File: src/rtl/cong_pkg.sv
// Shared constants for the pipelined N-bit add/subtract datapath.
package cong_pkg;

  localparam int unsigned CONG_N_DEF = 8;
  localparam int unsigned CONG_K_DEF = 2;

  localparam logic MODE_ADD = 1'b0;
  localparam logic MODE_SUB = 1'b1;

endpackage

File: src/rtl/cong_1bit.sv
// Single-bit full adder cell, the building block of every ripple chunk.
module cong_1bit (
  input  logic a_i,
  input  logic b_i,
  input  logic cin_i,
  output logic s_o,
  output logic cout_o
);

  // Sum and majority carry.
  always_comb begin
    s_o    = a_i ^ b_i ^ cin_i;
    cout_o = (a_i & b_i) | (cin_i & (a_i ^ b_i));
  end

endmodule

File: src/rtl/cong_kbit.sv
// Combinational K-bit ripple adder built from cong_1bit cells. Also exports the
// carry into its MSB so the last pipeline stage can derive signed overflow.
module cong_kbit
  import cong_pkg::*;
#(
  parameter int unsigned K = CONG_K_DEF
) (
  input  logic [K-1:0] a_i,
  input  logic [K-1:0] b_i,
  input  logic         cin_i,
  output logic [K-1:0] s_o,
  output logic         cout_o,
  output logic         cmsb_o
);

  logic [K:0] carry;

  assign carry[0] = cin_i;

  for (genvar g = 0; g < K; g++) begin : g_bit
    cong_1bit u_bit (
      .a_i   (a_i[g]),
      .b_i   (b_i[g]),
      .cin_i (carry[g]),
      .s_o   (s_o[g]),
      .cout_o(carry[g+1])
    );
  end

  assign cout_o = carry[K];
  assign cmsb_o = carry[K-1];

endmodule

File: src/rtl/cong_nbit_pipe.sv
// Pipelined N-bit add/subtract: one K-bit ripple chunk per stage, carry
// registered between stages, valid/ready handshake with full back-pressure.
module cong_nbit_pipe
  import cong_pkg::*;
#(
  parameter int unsigned N = CONG_N_DEF,
  parameter int unsigned K = CONG_K_DEF
) (
  input  logic         clk,
  input  logic         rst_n,
  input  logic         in_valid,
  output logic         in_ready,
  input  logic [N-1:0] A,
  input  logic [N-1:0] B,
  input  logic         Cin,
  input  logic         sub,
  output logic         out_valid,
  input  logic         out_ready,
  output logic [N-1:0] S,
  output logic         Cout,
  output logic         Ovf
);

  localparam int unsigned STAGES = N / K;

  if ((K == 0) || (N % K != 0)) begin : g_bad_split
    $error("cong_nbit_pipe: N (%0d) must be a non-zero multiple of K (%0d)", N, K);
  end

  // Each stage keeps one N-bit word per operand. The A word doubles as the
  // result: every stage drops its consumed low chunk, shifts right by K and
  // inserts its partial sum at the top, so after STAGES stages it holds S.
  logic [STAGES-1:0] valid_q, valid_d;
  logic [N-1:0]      a_q [STAGES];
  logic [N-1:0]      b_q [STAGES];
  logic [N-1:0]      a_d [STAGES];
  logic [N-1:0]      b_d [STAGES];
  logic [STAGES-1:0] carry_q;
  logic              ovf_q, ovf_d;

  logic [N-1:0]      a_src [STAGES];
  logic [N-1:0]      b_src [STAGES];
  logic [STAGES-1:0] c_src;

  logic [K-1:0]      chunk_s [STAGES];
  logic [STAGES-1:0] chunk_c;
  logic [STAGES-1:0] chunk_m;

  logic sub_mode;
  logic advance;

  assign sub_mode  = (sub == MODE_SUB);
  assign out_valid = valid_q[STAGES-1];
  assign advance   = !out_valid || out_ready;
  assign in_ready  = advance;

  assign S    = a_q[STAGES-1];
  assign Cout = carry_q[STAGES-1];
  assign Ovf  = ovf_q;

  // Stage inputs: stage 0 takes prepared operands, later stages the previous register.
  always_comb begin
    valid_d[0] = in_valid;
    a_src[0]   = A;
    b_src[0]   = B ^ {N{sub_mode}};
    c_src[0]   = Cin ^ sub_mode;
    for (int unsigned i = 1; i < STAGES; i++) begin
      valid_d[i] = valid_q[i-1];
      a_src[i]   = a_q[i-1];
      b_src[i]   = b_q[i-1];
      c_src[i]   = carry_q[i-1];
    end
  end

  for (genvar g = 0; g < STAGES; g++) begin : g_stage
    cong_kbit #(
      .K(K)
    ) u_chunk (
      .a_i   (a_src[g][K-1:0]),
      .b_i   (b_src[g][K-1:0]),
      .cin_i (c_src[g]),
      .s_o   (chunk_s[g]),
      .cout_o(chunk_c[g]),
      .cmsb_o(chunk_m[g])
    );
  end

  // Next words: drop the consumed chunk, park the partial sum at the top.
  always_comb begin
    for (int unsigned i = 0; i < STAGES; i++) begin
      a_d[i]            = a_src[i] >> K;
      a_d[i][N-1 -: K]  = chunk_s[i];
      b_d[i]            = b_src[i] >> K;
    end
    ovf_d = chunk_m[STAGES-1] ^ chunk_c[STAGES-1];
  end

  // Pipeline registers: the whole pipe shifts together whenever the output can move.
  always_ff @(posedge clk or negedge rst_n) begin
    if (!rst_n) begin
      valid_q <= '0;
      carry_q <= '0;
      ovf_q   <= 1'b0;
      for (int unsigned i = 0; i < STAGES; i++) begin
        a_q[i] <= '0;
        b_q[i] <= '0;
      end
    end else if (advance) begin
      valid_q <= valid_d;
      carry_q <= chunk_c;
      ovf_q   <= ovf_d;
      for (int unsigned i = 0; i < STAGES; i++) begin
        a_q[i] <= a_d[i];
        b_q[i] <= b_d[i];
      end
    end
  end

  // The last B word and the non-final MSB carries have no consumer.
  logic unused_tail;
  assign unused_tail = ^{b_q[STAGES-1], chunk_m};

endmodule
File: config.mk
export PLATFORM = ihp-sg13g2
export DESIGN_NAME = cong_nbit_pipe
export DESIGN_NICKNAME = d
export VERILOG_FILES = /design/src/rtl/cong_pkg.sv /design/src/rtl/cong_1bit.sv /design/src/rtl/cong_kbit.sv /design/src/rtl/cong_nbit_pipe.sv
export SDC_FILE = /design/constraint.sdc
export NUM_CORES = 1
export LEC_CHECK = 0
export BUFFER_PORTS_ARGS = -buffer_cell sg13g2_buf_2
export CORE_MARGIN = 20
export CORE_UTILIZATION = 55
export DETAILED_ROUTE_END_ITERATION = 8
export GPL_ROUTABILITY_DRIVEN = 0
export PLACE_DENSITY_LB_ADDON = 0.3
export SLEW_MARGIN = 5
export SYNTH_ARGS = -nofsm -noshare
export SYNTH_HDL_FRONTEND = slang
export SYNTH_SLANG_ARGS = --single-unit
File: constraint.sdc
create_clock -name clk -period 1 [get_ports clk]
set_input_delay 0.1 -clock clk [delete_from_list [all_inputs] [get_ports clk]]
set_output_delay 0.1 -clock clk [all_outputs]
set_load 0.01 [all_outputs]
# --- Yosys cells after proc, flatten, opt, wreduce, memory -nomap -nowiden ---
# Cells that the tools add are included.
totals:
  register_bits: 53
  wordCells: 55
  output_inout_bits: 12
op_classes:
  n_reduce_logical: 2
  bitwise_logic: 43
op_table:
  columns: ["operator", "count"]
  rows:
  - ["bitwise XOR 1 bit", 18]
  - ["bitwise AND 1 bit", 16]
  - ["bitwise OR 1 bit", 8]
  - ["bitwise XOR 8 bit", 1]
  - ["logical NOT 1 bit", 1]
  - ["logical OR 1 bit", 1]

# --- Logic depth before layout (Yosys ltp) ---
# Gate-level depths: netlist of the first run.
depth:
  depth_word: 6
  depth_mapped: 6
  ltp_nobuf: 5

# --- By module ---
# Synthesis of the first run repeated with hierarchy kept, for this count alone.
hier_totals:
  cells_unflattened: 172
  hier_area_um2: 4447.1
by_module_without_submodules:
  columns: ["mod", "cells_per_inst", "instances", "seq_area_each_um2", "area_each_um2"]
  rows:
  - ["cong_nbit_pipe", 132, 1, 2596.4, 4026.2]
  - ["cong_1bit", 5, 8, 0.0, 52.6]

# --- Worst setup path before layout of the first run ---
# Ideal clock, no wire load.
synth_path:
  kind: "register to register"
  from: "reg valid_q[3]"
  to: "reg b_q[9] (netlist name)"
  setup_slack_ps: 201
  path_stages_with_launch: 5
  required_time_ps: 878
  period_less_slack_ps: 799
  t_arrival_ps: 677
  path_buffers: 2
  cell_sequence: "dfrbpq_1 nor2b_1 buf_4 buf_4 mux2_1"
synth_between:
  elab_chain_cells: 2
synth_lines:
  columns: ["item", "line_no", "text"]
  rows:
  - ["start, declared", "cong_nbit_pipe.sv:33", "logic [STAGES-1:0] valid_q, valid_d;"]
  - ["start signal, assigned", "cong_nbit_pipe.sv:109", "valid_q <= valid_d;"]
  - ["logical NOT 1 bit", "cong_nbit_pipe.sv:54", "assign advance = !out_valid || out_ready;"]
  - ["logical OR 1 bit", "cong_nbit_pipe.sv:54", null]
  - ["end signal, assigned by index", "cong_nbit_pipe.sv:114", "b_q[i] <= b_d[i];"]
  - ["end, declared", "cong_nbit_pipe.sv:35", "logic [N-1:0] b_q [STAGES];"]
# No other way between the ends.
# A chain may end at the register's enable or synchronous reset.

# --- Worst setup path in the final report of the first run ---
layout_path:
  from: "reg valid_q[3]"
  to: "reg a_q, in the netlist a_d[0]"
layout_between:
  elab_chain_cells: 2
layout_lines:
  columns: ["item", "line_no", "text"]
  rows:
  - ["logical NOT 1 bit", "cong_nbit_pipe.sv:54", null]
  - ["logical OR 1 bit", "cong_nbit_pipe.sv:54", null]
  - ["end signal, assigned by index", "cong_nbit_pipe.sv:113", "a_q[i] <= a_d[i];"]
  - ["end, declared", "cong_nbit_pipe.sv:34", "logic [N-1:0] a_q [STAGES];"]
# No other way between the ends.

==> run summary, run 1 <==
Status = finished clean
Initial antenna violation count = 0
Design Power = 7.04 mW
Initial DRC Count = 90
Post-synth cell types = 19
Startpoint types = flip-flop
Metal4 wire len = 91 µm
Clock buffer depth = 2
Most frequent cells in the layout = dfrbpq_1, buf_2, mux2_1
Num CTS Buffers = 9
Setup-failing EPs final = 0
Gr usage total = 5.66%
Detailed Route WL = 6310 µm
Pins Over Slew Limit = 0
DIE HEIGHT = 129 µm
Net Count, Synth = 208
Detailed placement HPWL = 4950 µm
Initial core utilization = 58.7%
Worst Path Required = 1120 ps
DRT Pass-1 Iters = 4
CTS tree = done
I/O Buffers = 33
Crit-path max FO = 8
Setup TNS = 0 ps
Clock Latency Late Sink = 230 ps
Avg Synthesized Cell Area = 23.2 µm²
Synth top area cells = dfrbpq_1, mux2_1, o21ai_1
Fraction of layout cells with a size suffix above 1 = 22.5%
P&R area growth vs syn = 12.2%
Minimum period implied by the final worst setup slack = 951 ps
Clock sink count = 53
CP Class = reg2reg
Die ar. = 16500 µm²
Residual DRC = 0
Fillers = 353
Max-Cap Viols = 0
Area leader, netlist = dfrbpq_1
WL per Instance = 25.4 µm
Vias in the first global route = 1537
Leakage = 187 nW
Maximum VDD drop = 10.4 mV
Hold-fix buffers, CTS = 0
Taps Inserted = 0
N_diodes = 0
Storage element area = 2600 µm²
RSZ-0062 raised after global routing = false
Worst setup EP type = flip-flop
Via count = 1428
Final clock skew = 3.83 ps
Seq/Total Area, Yosys = 60.2%
Metal2 wire length = 3730 µm
Hold Path Class = in2reg
Detail Route Antenna Nets = 0
Post-route cell area = 4840 µm²
CTS root buf = buf_4
Ports = 34
Die Wd = 129 µm
Placed Area = 4630 µm²
Slew @ Worst Pin = 221 ps
Reg clk slew, reported paths = 50 ps
H-tree depth = 3
Row count = 22
Tcrit/Tclk final = 95.1%
Synth warn = 1
Yosys top cell area share = 60.2%
Wire length on Metal3 = 2490 µm
Post-Syn Instances = 186
Final core occ = 65.9%
Post-synthesis cell area = 4310 µm²
Vias per Instance = 5.73
Area of the multi-input gates = 1510 µm²
Max-fanout violation count = 0
Core Area = 7340 µm²
Nets = 270
First-pass GRT wire length = 9900 µm
Arr. time, crit path = 1070 ps
Highest clock rate = 1050 MHz
Seq cells post-synth = 53
Largest net degree at the start of global routing = 9
Grt ovf = 0
Final Hold Fails = 0
Power per Cell Area = 1450 nW/µm²
Commonest non-fill, non-tap cell in the layout = dfrbpq_1
Slew HR = 91.2%
-- through the flow --
stage | setup WS (ps) | instances | hold WS (ps)
floorplan | 201 | 186 | 197
global placement | 109 | 235 | 272
detailed placement | 57.4 | 235 | 276
CTS | 1.85 | 248 | 44.9
global route | 2.52 | 249 | 30.3
finish | 49.3 | 249 | 55.1
-- report_power, final --
part / switching, mW / total (mW) / internal [mW]
logic: 0.728 / 1.77 / 1.04
clock network: 0.428 / 0.769 / 0.340
registers: 0.390 / 4.50 / 4.11
total: 1.55 / 7.04 / 5.49
-- cell type report --
| type | count | area share [%] |
|---|---|---|
| clock buffer | 9 | 2.70 |
| clock inverter | 3 | 0.337 |
| inverter | 1 | 0.225 |
| multi-input combinational | 123 | 31.2 |
| sequential | 53 | 53.6 |
| timing repair buffer | 60 | 11.9 |
-- path summary, 6_finish.rpt --
kind                                 start          to  slack (ps)  cells past startpoint
max in group asynchronous            rst_n      a_d[9]         570                      3
worst min-delay path                  A[5]     a_d[17]          60                      2
worst min register to register  valid_q[2]  valid_q[3]         290                      1
min in group asynchronous            rst_n     b_d[17]         100                      1
worst max-delay path            valid_q[3]      a_d[0]          50                      5
worst max register to register  valid_q[3]      a_d[0]          50                      5
-- cells by family after synthesis --
family / after synthesis / synth area share [%]
simple gates: 35 / 6.22
mux: 34 / 14.3
buf+inv: 10 / 4.92
xor+xnor: 22 / 7.40
compound gates: 32 / 6.98
flops: 53 / 60.2
-- Yosys cell counts (all sizes together) --
library cell  instances
or2                   1
nor2                  7
xnor2                14
nand2                20
o21ai                23
buf                   9
inv                   1
a21o                  3
nor2b                 2
mux2                 34
a21oi                 6
and2                  1
dfrbpq               53
nand2b                3
xor2                  8
nor3                  1
-- per-layer routing --
layer	vias up	global-route usage, %	part of all wire [%]
Metal1	801	-	-
Metal5	-	0	0
Metal4	0	0.144	1.4
Metal3	13	7.81	39
Metal2	614	15.7	59
-- repair_timing --
action | in CTS | in global routing
endpoints found under the setup margin | 1 | 19
resized for setup | 4 | 5
setup buffers | 1 | 1
-- sequential cells by signal, indices dropped and copies added (netlist names) --
signal   flops
a_d         18
a_q          6
Ovf          1
b_d          6
S            8
valid_q      4
b_q          6
carry_q      4
-- critical path, cell delays in order, from the launching register on --
cell and delay (ps):
dfrbpq_1 190, nor2b_2 120, buf_2 100, buf_2 110
buf_4 140, mux2_1 170
(Power assumes the default switching activity.)
==> run 2, diff against run 1 <==
--- a/config.mk
+++ b/config.mk
@@ -5,6 +5,7 @@
 export SDC_FILE = /design/constraint.sdc
 export NUM_CORES = 1
 export LEC_CHECK = 0
+export ABC_AREA = 1
 export BUFFER_PORTS_ARGS = -buffer_cell sg13g2_buf_2
 export CORE_MARGIN = 20
 export CORE_UTILIZATION = 55
==> run summary, run 2 <==
Crit-path max FO = 8 (unchanged)
Fin Hold WS = 50.9 ps (-4.17 ps)
Net Count, Synth = 226 (+8.7%)
Arr. time, crit path = 1080 ps (about the same)
Setup TNS = 0 ps (unchanged)
H-tree depth = 3 (unchanged)
N_diodes = 0 (unchanged)
Residual DRC = 0 (unchanged)
Detailed Route WL = 5630 µm (-11%)
Metal2 Use GR = 12.9% (-2.8 points)
CP Class = reg2reg
Post-Layout Cell Count = 271 (+8.8%)
Avg Synthesized Cell Area = 20.7 µm² (-11%)
Die ar. = 16300 µm² (-1.4%)
Worst Path Required = 1110 ps (about the same)
Post-route cell area = 4850 µm² (+0.19%)
Area leader, netlist = dfrbpq_1
Leakage = 184 nW (-1.4%)
GR Metal3 Demand/Resource = 8.22% (+0.41 points)
Startpoint types = flip-flop
Final core occ = 66.8% (+0.85 points)
Hold-fix buffers, CTS = 0 (unchanged)
Detail Route Antenna Nets = 0 (unchanged)
CP Buf/Inv Count = 3 (unchanged)
CTS tree = done
CP max stage delay = 200 ps (about the same)
First-pass GRT wire length = 9140 µm (-7.7%)
Setup-failing EPs final = 0 (unchanged)
Max stage delay cell, worst path = dfrbpq_2
Tcrit/Tclk final = 96.4% (+1.3 points)
Via count = 1424 (-0.28%)
Clock sink count = 53 (unchanged)
Initial core utilization = 58.2% (-0.55 points)
Yosys top cell area share = 61.4% (+1.2 points)
Taps Inserted = 0 (unchanged)
Power per Cell Area = 1430 nW/µm² (-1.5%)
Status = finished clean
Most frequent cells in the layout = dfrbpq_1, buf_2, nand2_1
Vias per Instance = 5.25 (-8.4%)
Post-Syn Instances = 204 (+9.7%)
Num CTS Buffers = 9 (unchanged)
CTS root buf = buf_4
Setup WS pre-CTS = 38.0 ps (-19.5 ps)
Gr usage total = 5.16% (-0.50 points)
Detailed placement HPWL = 4370 µm (-12%)
Design Power = 6.95 mW (-1.3%)
Final Hold Fails = 0 (unchanged)
GR Layer Usage Metal4 = 0.117% (-0.027 points)
Initial antenna violation count = 0 (unchanged)
Worst setup EP type = flip-flop
DRT Pass-1 Iters = 4 (unchanged)
Clock buffer depth = 2 (unchanged)
Nets = 292 (+8.1%)
Initial DRC Count = 37 (-59%)
Dpl cells = 252 (+7.2%)
Reg clk slew, reported paths = 50 ps (about the same)
Slew HR = 91.4% (+0.17 points)
Seq cells post-synth = 53 (unchanged)
Largest register FFs = 18 (unchanged)
Max-fanout violation count = 0 (unchanged)
Largest net degree at the start of global routing = 9 (unchanged)
WL per Instance = 20.8 µm (-18%)
Post-synth cell types = 20 (+1)
Pins Over Slew Limit = 0 (unchanged)
Synth top area cells = dfrbpq_1, mux2_1, xnor2_1
Post-synthesis cell area = 4230 µm² (-2.0%)
Top-count cell post-synth = dfrbpq_1
Final WS setup = 35.9 ps (-13.4 ps)
Placed Area = 4620 µm² (-0.12%)
Synth warn = 1 (unchanged)
Seq/Total Area, Yosys = 61.4% (+1.2 points)
Max-Cap Viols = 0 (unchanged)
Core Area = 7260 µm² (-1.1%)
Vias in the first global route = 1541 (+0.26%)
Grt ovf = 0 (unchanged)
Die Wd = 128 µm (-0.70%)
Ports = 34 (unchanged)
Cell with the most instances on the worst path = buf_2
Cell Chain, Critical Path = nor2b_2 > buf_2 > buf_2 > buf_2 > mux2_1
Fraction of layout cells with a size suffix above 1 = 23.2% (+0.76 points)
Minimum period implied by the final worst setup slack = 964 ps (+13.4 ps)
Delay-heaviest family, CP = buffers and inverters
Busiest layer in global routing = Metal2
Highest clock rate = 1040 MHz (-1.4%)
Dominant synthesized flop cell = dfrbpq_1
Synth top cells by count = dfrbpq_1, nand2_1, mux2_1
RSZ-0062 raised after global routing = true
Maximum VDD drop = 9.75 mV (-6.3%)
Slew @ Worst Pin = 216 ps (-4.22 ps)
P&R area growth vs syn = 14.7%
Row count = 22 (unchanged)
DIE HEIGHT = 128 µm (-0.70%)
Clock Latency Late Sink = 230 ps (about the same)
I/O Buffers = 33 (unchanged)
Hold Path Class = in2reg
Commonest non-fill, non-tap cell in the layout = dfrbpq_1
Final clock skew = 4.01 ps (+0.174 ps)
run 2: kinds of logic after synthesis:
kind of cell / Yosys count / synth area share [%]
simple gates: 52 / 9.53
xor+xnor: 19 / 6.52
mux: 26 / 11.2
flops: 53 / 61.4
buf+inv: 23 / 4.51
compound gates: 31 / 6.87
run 2: path summary, 6_finish.rpt:
check                      startpoint    endpoint  slack, ps  depth (start not counted)
setup / recovery           valid_q[3]      a_d[3]         40                          5
hold / removal                   A[2]     a_q[24]         50                          3
setup reg to reg           valid_q[3]      a_d[3]         40                          5
hold reg to reg               b_d[17]     b_d[17]        290                          2
max in group asynchronous       rst_n     a_d[21]        590                          3
min in group asynchronous       rst_n  valid_q[3]         90                          1
run 2: cell type report:
| cell class | count | area (µm²) |
|---|---|---|
| multi-input cells | 128 | 1440 |
| flip-flops and latches | 53 | 2600 |
| repair buffers | 64 | 579 |
| inverters | 14 | 81.6 |
| clock inverters | 3 | 16.3 |
| clock buffers | 9 | 131 |
| fillers | 336 | 2410 |
run 2: where the power goes:
part           internal [mW]  switching [mW]
Clock                  0.341           0.430
Combinational          0.950           0.793
Sequential              4.12           0.311
Total                   5.41            1.53
run 2: per-layer routing:
metal	share of wire (%)	wire length (µm)
Metal2	54	3040
Metal4	1.3	71
Metal3	45	2520
Metal5	0	0
run 2: tightest hold or removal path, delay by kind of cell:
family	cells	cell delay (ps)
buffers and inverters	1	50
AOI/OAI and AO/OA	1	40
and+or+nand+nor	1	30
run 2: timing repair:
| action | 4_1_cts | 5_1_grt |
|---|---|---|
| endpoints found under the hold margin | 0 | 0 |
| gates cloned | 0 | 0 |
| setup endpoints to repair | 1 | 21 |
| resized for setup | 4 | 4 |
| setup buffers | 2 | 5 |
==> run 3, diff against run 2 <==
--- a/config.mk
+++ b/config.mk
@@ -5,14 +5,14 @@
 export SDC_FILE = /design/constraint.sdc
 export NUM_CORES = 1
 export LEC_CHECK = 0
-export ABC_AREA = 1
+export ABC_AREA = 0
 export BUFFER_PORTS_ARGS = -buffer_cell sg13g2_buf_2
 export CORE_MARGIN = 20
-export CORE_UTILIZATION = 55
+export CORE_UTILIZATION = 56
 export DETAILED_ROUTE_END_ITERATION = 8
 export GPL_ROUTABILITY_DRIVEN = 0
 export PLACE_DENSITY_LB_ADDON = 0.3
-export SLEW_MARGIN = 5
+export SLEW_MARGIN = 0
 export SYNTH_ARGS = -nofsm -noshare
 export SYNTH_HDL_FRONTEND = slang
 export SYNTH_SLANG_ARGS = --single-unit
==> run summary, run 3 (synthesis results as in run 1) <==
Status = finished clean
Power per Cell Area = 1440 nW/µm² (+0.83%)
Fraction of layout cells with a size suffix above 1 = 22.1% (-1.1 points)
Initial DRC Count = 58 (+57%)
Minimum period implied by the final worst setup slack = 944 ps (-19.7 ps)
Maximum VDD drop = 7.50 mV (-23%)
CTS tree = done
N_diodes = 0 (unchanged)
Worst setup EP type = primary output
Nets = 274 (-6.2%)
Num CTS Buffers = 9 (unchanged)
Hold Path Class = in2reg
Crit-path max FO = 8 (unchanged)
First-pass GRT wire length = 9910 µm (+8.4%)
Setup-failing EPs final = 0 (unchanged)
Fillers = 344 (+2.4%)
Post-route cell area = 4860 µm² (+0.19%)
Slew @ Worst Pin = 191 ps (-25.0 ps)
P&R area growth vs syn = 12.6%
Detailed Route WL = 6200 µm (+10%)
Residual DRC = 0 (unchanged)
FF-to-FF Start = valid_q[3]
Taps Inserted = 0 (unchanged)
Vias in the first global route = 1565 (+1.6%)
Initial core utilization = 59.4% (+1.2 points)
I/O Buffers = 33 (unchanged)
Max-fanout violation count = 0 (unchanged)
Final Hold Fails = 0 (unchanged)
Max-Cap Viols = 0 (unchanged)
Hold-fix buffers, CTS = 0 (unchanged)
DRT Pass-1 Iters = 4 (unchanged)
Gr usage total = 5.55% (+0.39 points)
Grt ovf = 0 (unchanged)
Largest net degree at the start of global routing = 9 (unchanged)
DIE HEIGHT = 128 µm (about the same)
CTS root buf = buf_4
Worst Path Required = 900 ps (-210 ps)
Clock buffer depth = 2 (unchanged)
Largest register FFs = 18 (unchanged)
H-tree depth = 3 (unchanged)
Ports = 34 (unchanged)
Most frequent cells in the layout = dfrbpq_1, buf_2, mux2_1
Slew HR = 92.4% (+1.0 points)
Setup WS pre-CTS = 117 ps (+78.9 ps)
Worst reg2reg setup slack = 100 ps (+60 ps)
Reg clk slew, reported paths = 50 ps (about the same)
Startpoint types = flip-flop
Die Wd = 128 µm (about the same)
Final WS setup = 55.6 ps (+19.7 ps)
Tcrit/Tclk final = 94.4% (-2.0 points)
Initial antenna violation count = 0 (unchanged)
Leakage = 182 nW (-0.88%)
Row count = 22 (unchanged)
Critical Path Start = valid_q[3]
Detailed placement HPWL = 4910 µm (+12%)
Core Area = 7260 µm² (unchanged)
WL per Instance = 24.5 µm (+18%)
Highest clock rate = 1060 MHz (+2.1%)
FF-to-FF End = b_d[19]
Vias per Instance = 5.87 (+12%)
Die ar. = 16300 µm² (+0.17%)
Clock Latency Late Sink = 240 ps (about the same)
Placed Area = 4680 µm² (+1.1%)
Arr. time, crit path = 840 ps (-240 ps)
Worst r2r path cells = 6 (+1)
Commonest non-fill, non-tap cell in the layout = dfrbpq_1
Detail Route Antenna Nets = 0 (unchanged)
Pins Over Slew Limit = 0 (unchanged)
CP Class = reg2out
Via count = 1485 (+4.3%)
Final clock skew = 6.33 ps (+2.32 ps)
Setup crit end = in_ready
Clock sink count = 53 (unchanged)
[run 3: report_power, final]
group,total [mW],switching [mW],internal [mW]
registers,4.49,0.384,4.11
clock network,0.781,0.441,0.341
logic,1.74,0.719,1.03
total,7.02,1.54,5.48
[run 3: repair_timing]
action | 4_1_cts | 5_1_grt
cloned | 0 | 0
pin swaps | 0 | 0
setup endpoints to repair | 1 | 1
gates resized for setup | 1 | 1
setup buffers | 0 | 3
[run 3: worst min-delay path by stage]
stage          depth (start not counted)     from       to
6_report                               2     A[2]  a_q[24]
5_1_grt                                2     A[7]  a_d[19]
4_1_cts                                2     A[2]  a_q[24]
3_5_place_dp                           2  a_d[12]  a_d[12]
3_3_place_gp                           2     S[7]     S[7]
2_1_floorplan                          0    rst_n      Ovf
[run 3: routing by layer]
layer | global-route usage (%) | wire (µm) | up-vias
Metal5 | 0 | 6 | -
Metal4 | 0 | 87 | 2
Metal3 | 8.20 | 2480 | 19
Metal2 | 14.8 | 3620 | 652
Metal1 | - | - | 812
[run 3: area by class of cell]
type	instances	area (µm²)	area share [%]
flip-flops and latches	53	2600	53.4
clock inverters	3	16.3	0.336
clock buffers	9	131	2.69
repair buffers	64	595	12.2
multi-input cells	123	1510	31.1
inverters	1	10.9	0.224
[run 3: through the flow]
step	TNS, ps	std cells	total power, mW	hold slack [ps]	utilization [%]
2_1_floorplan	0	186	5.76	197	-
3_3_place_gp	0	238	6.15	270	64.4
3_5_place_dp	0	238	6.27	276	64.4
4_1_cts	0	250	7.04	47.3	66.5
5_1_grt	-0.314	253	7.35	31.6	66.9
6_report	0	253	7.02	52.1	66.9
[run 3: critical path: stages (launching register included)]
cell,delay [ps]
dfrbpq_1,190
nor2b_2,120
buf_8,90
inv_4,50
buf_8,90
buf_2,80
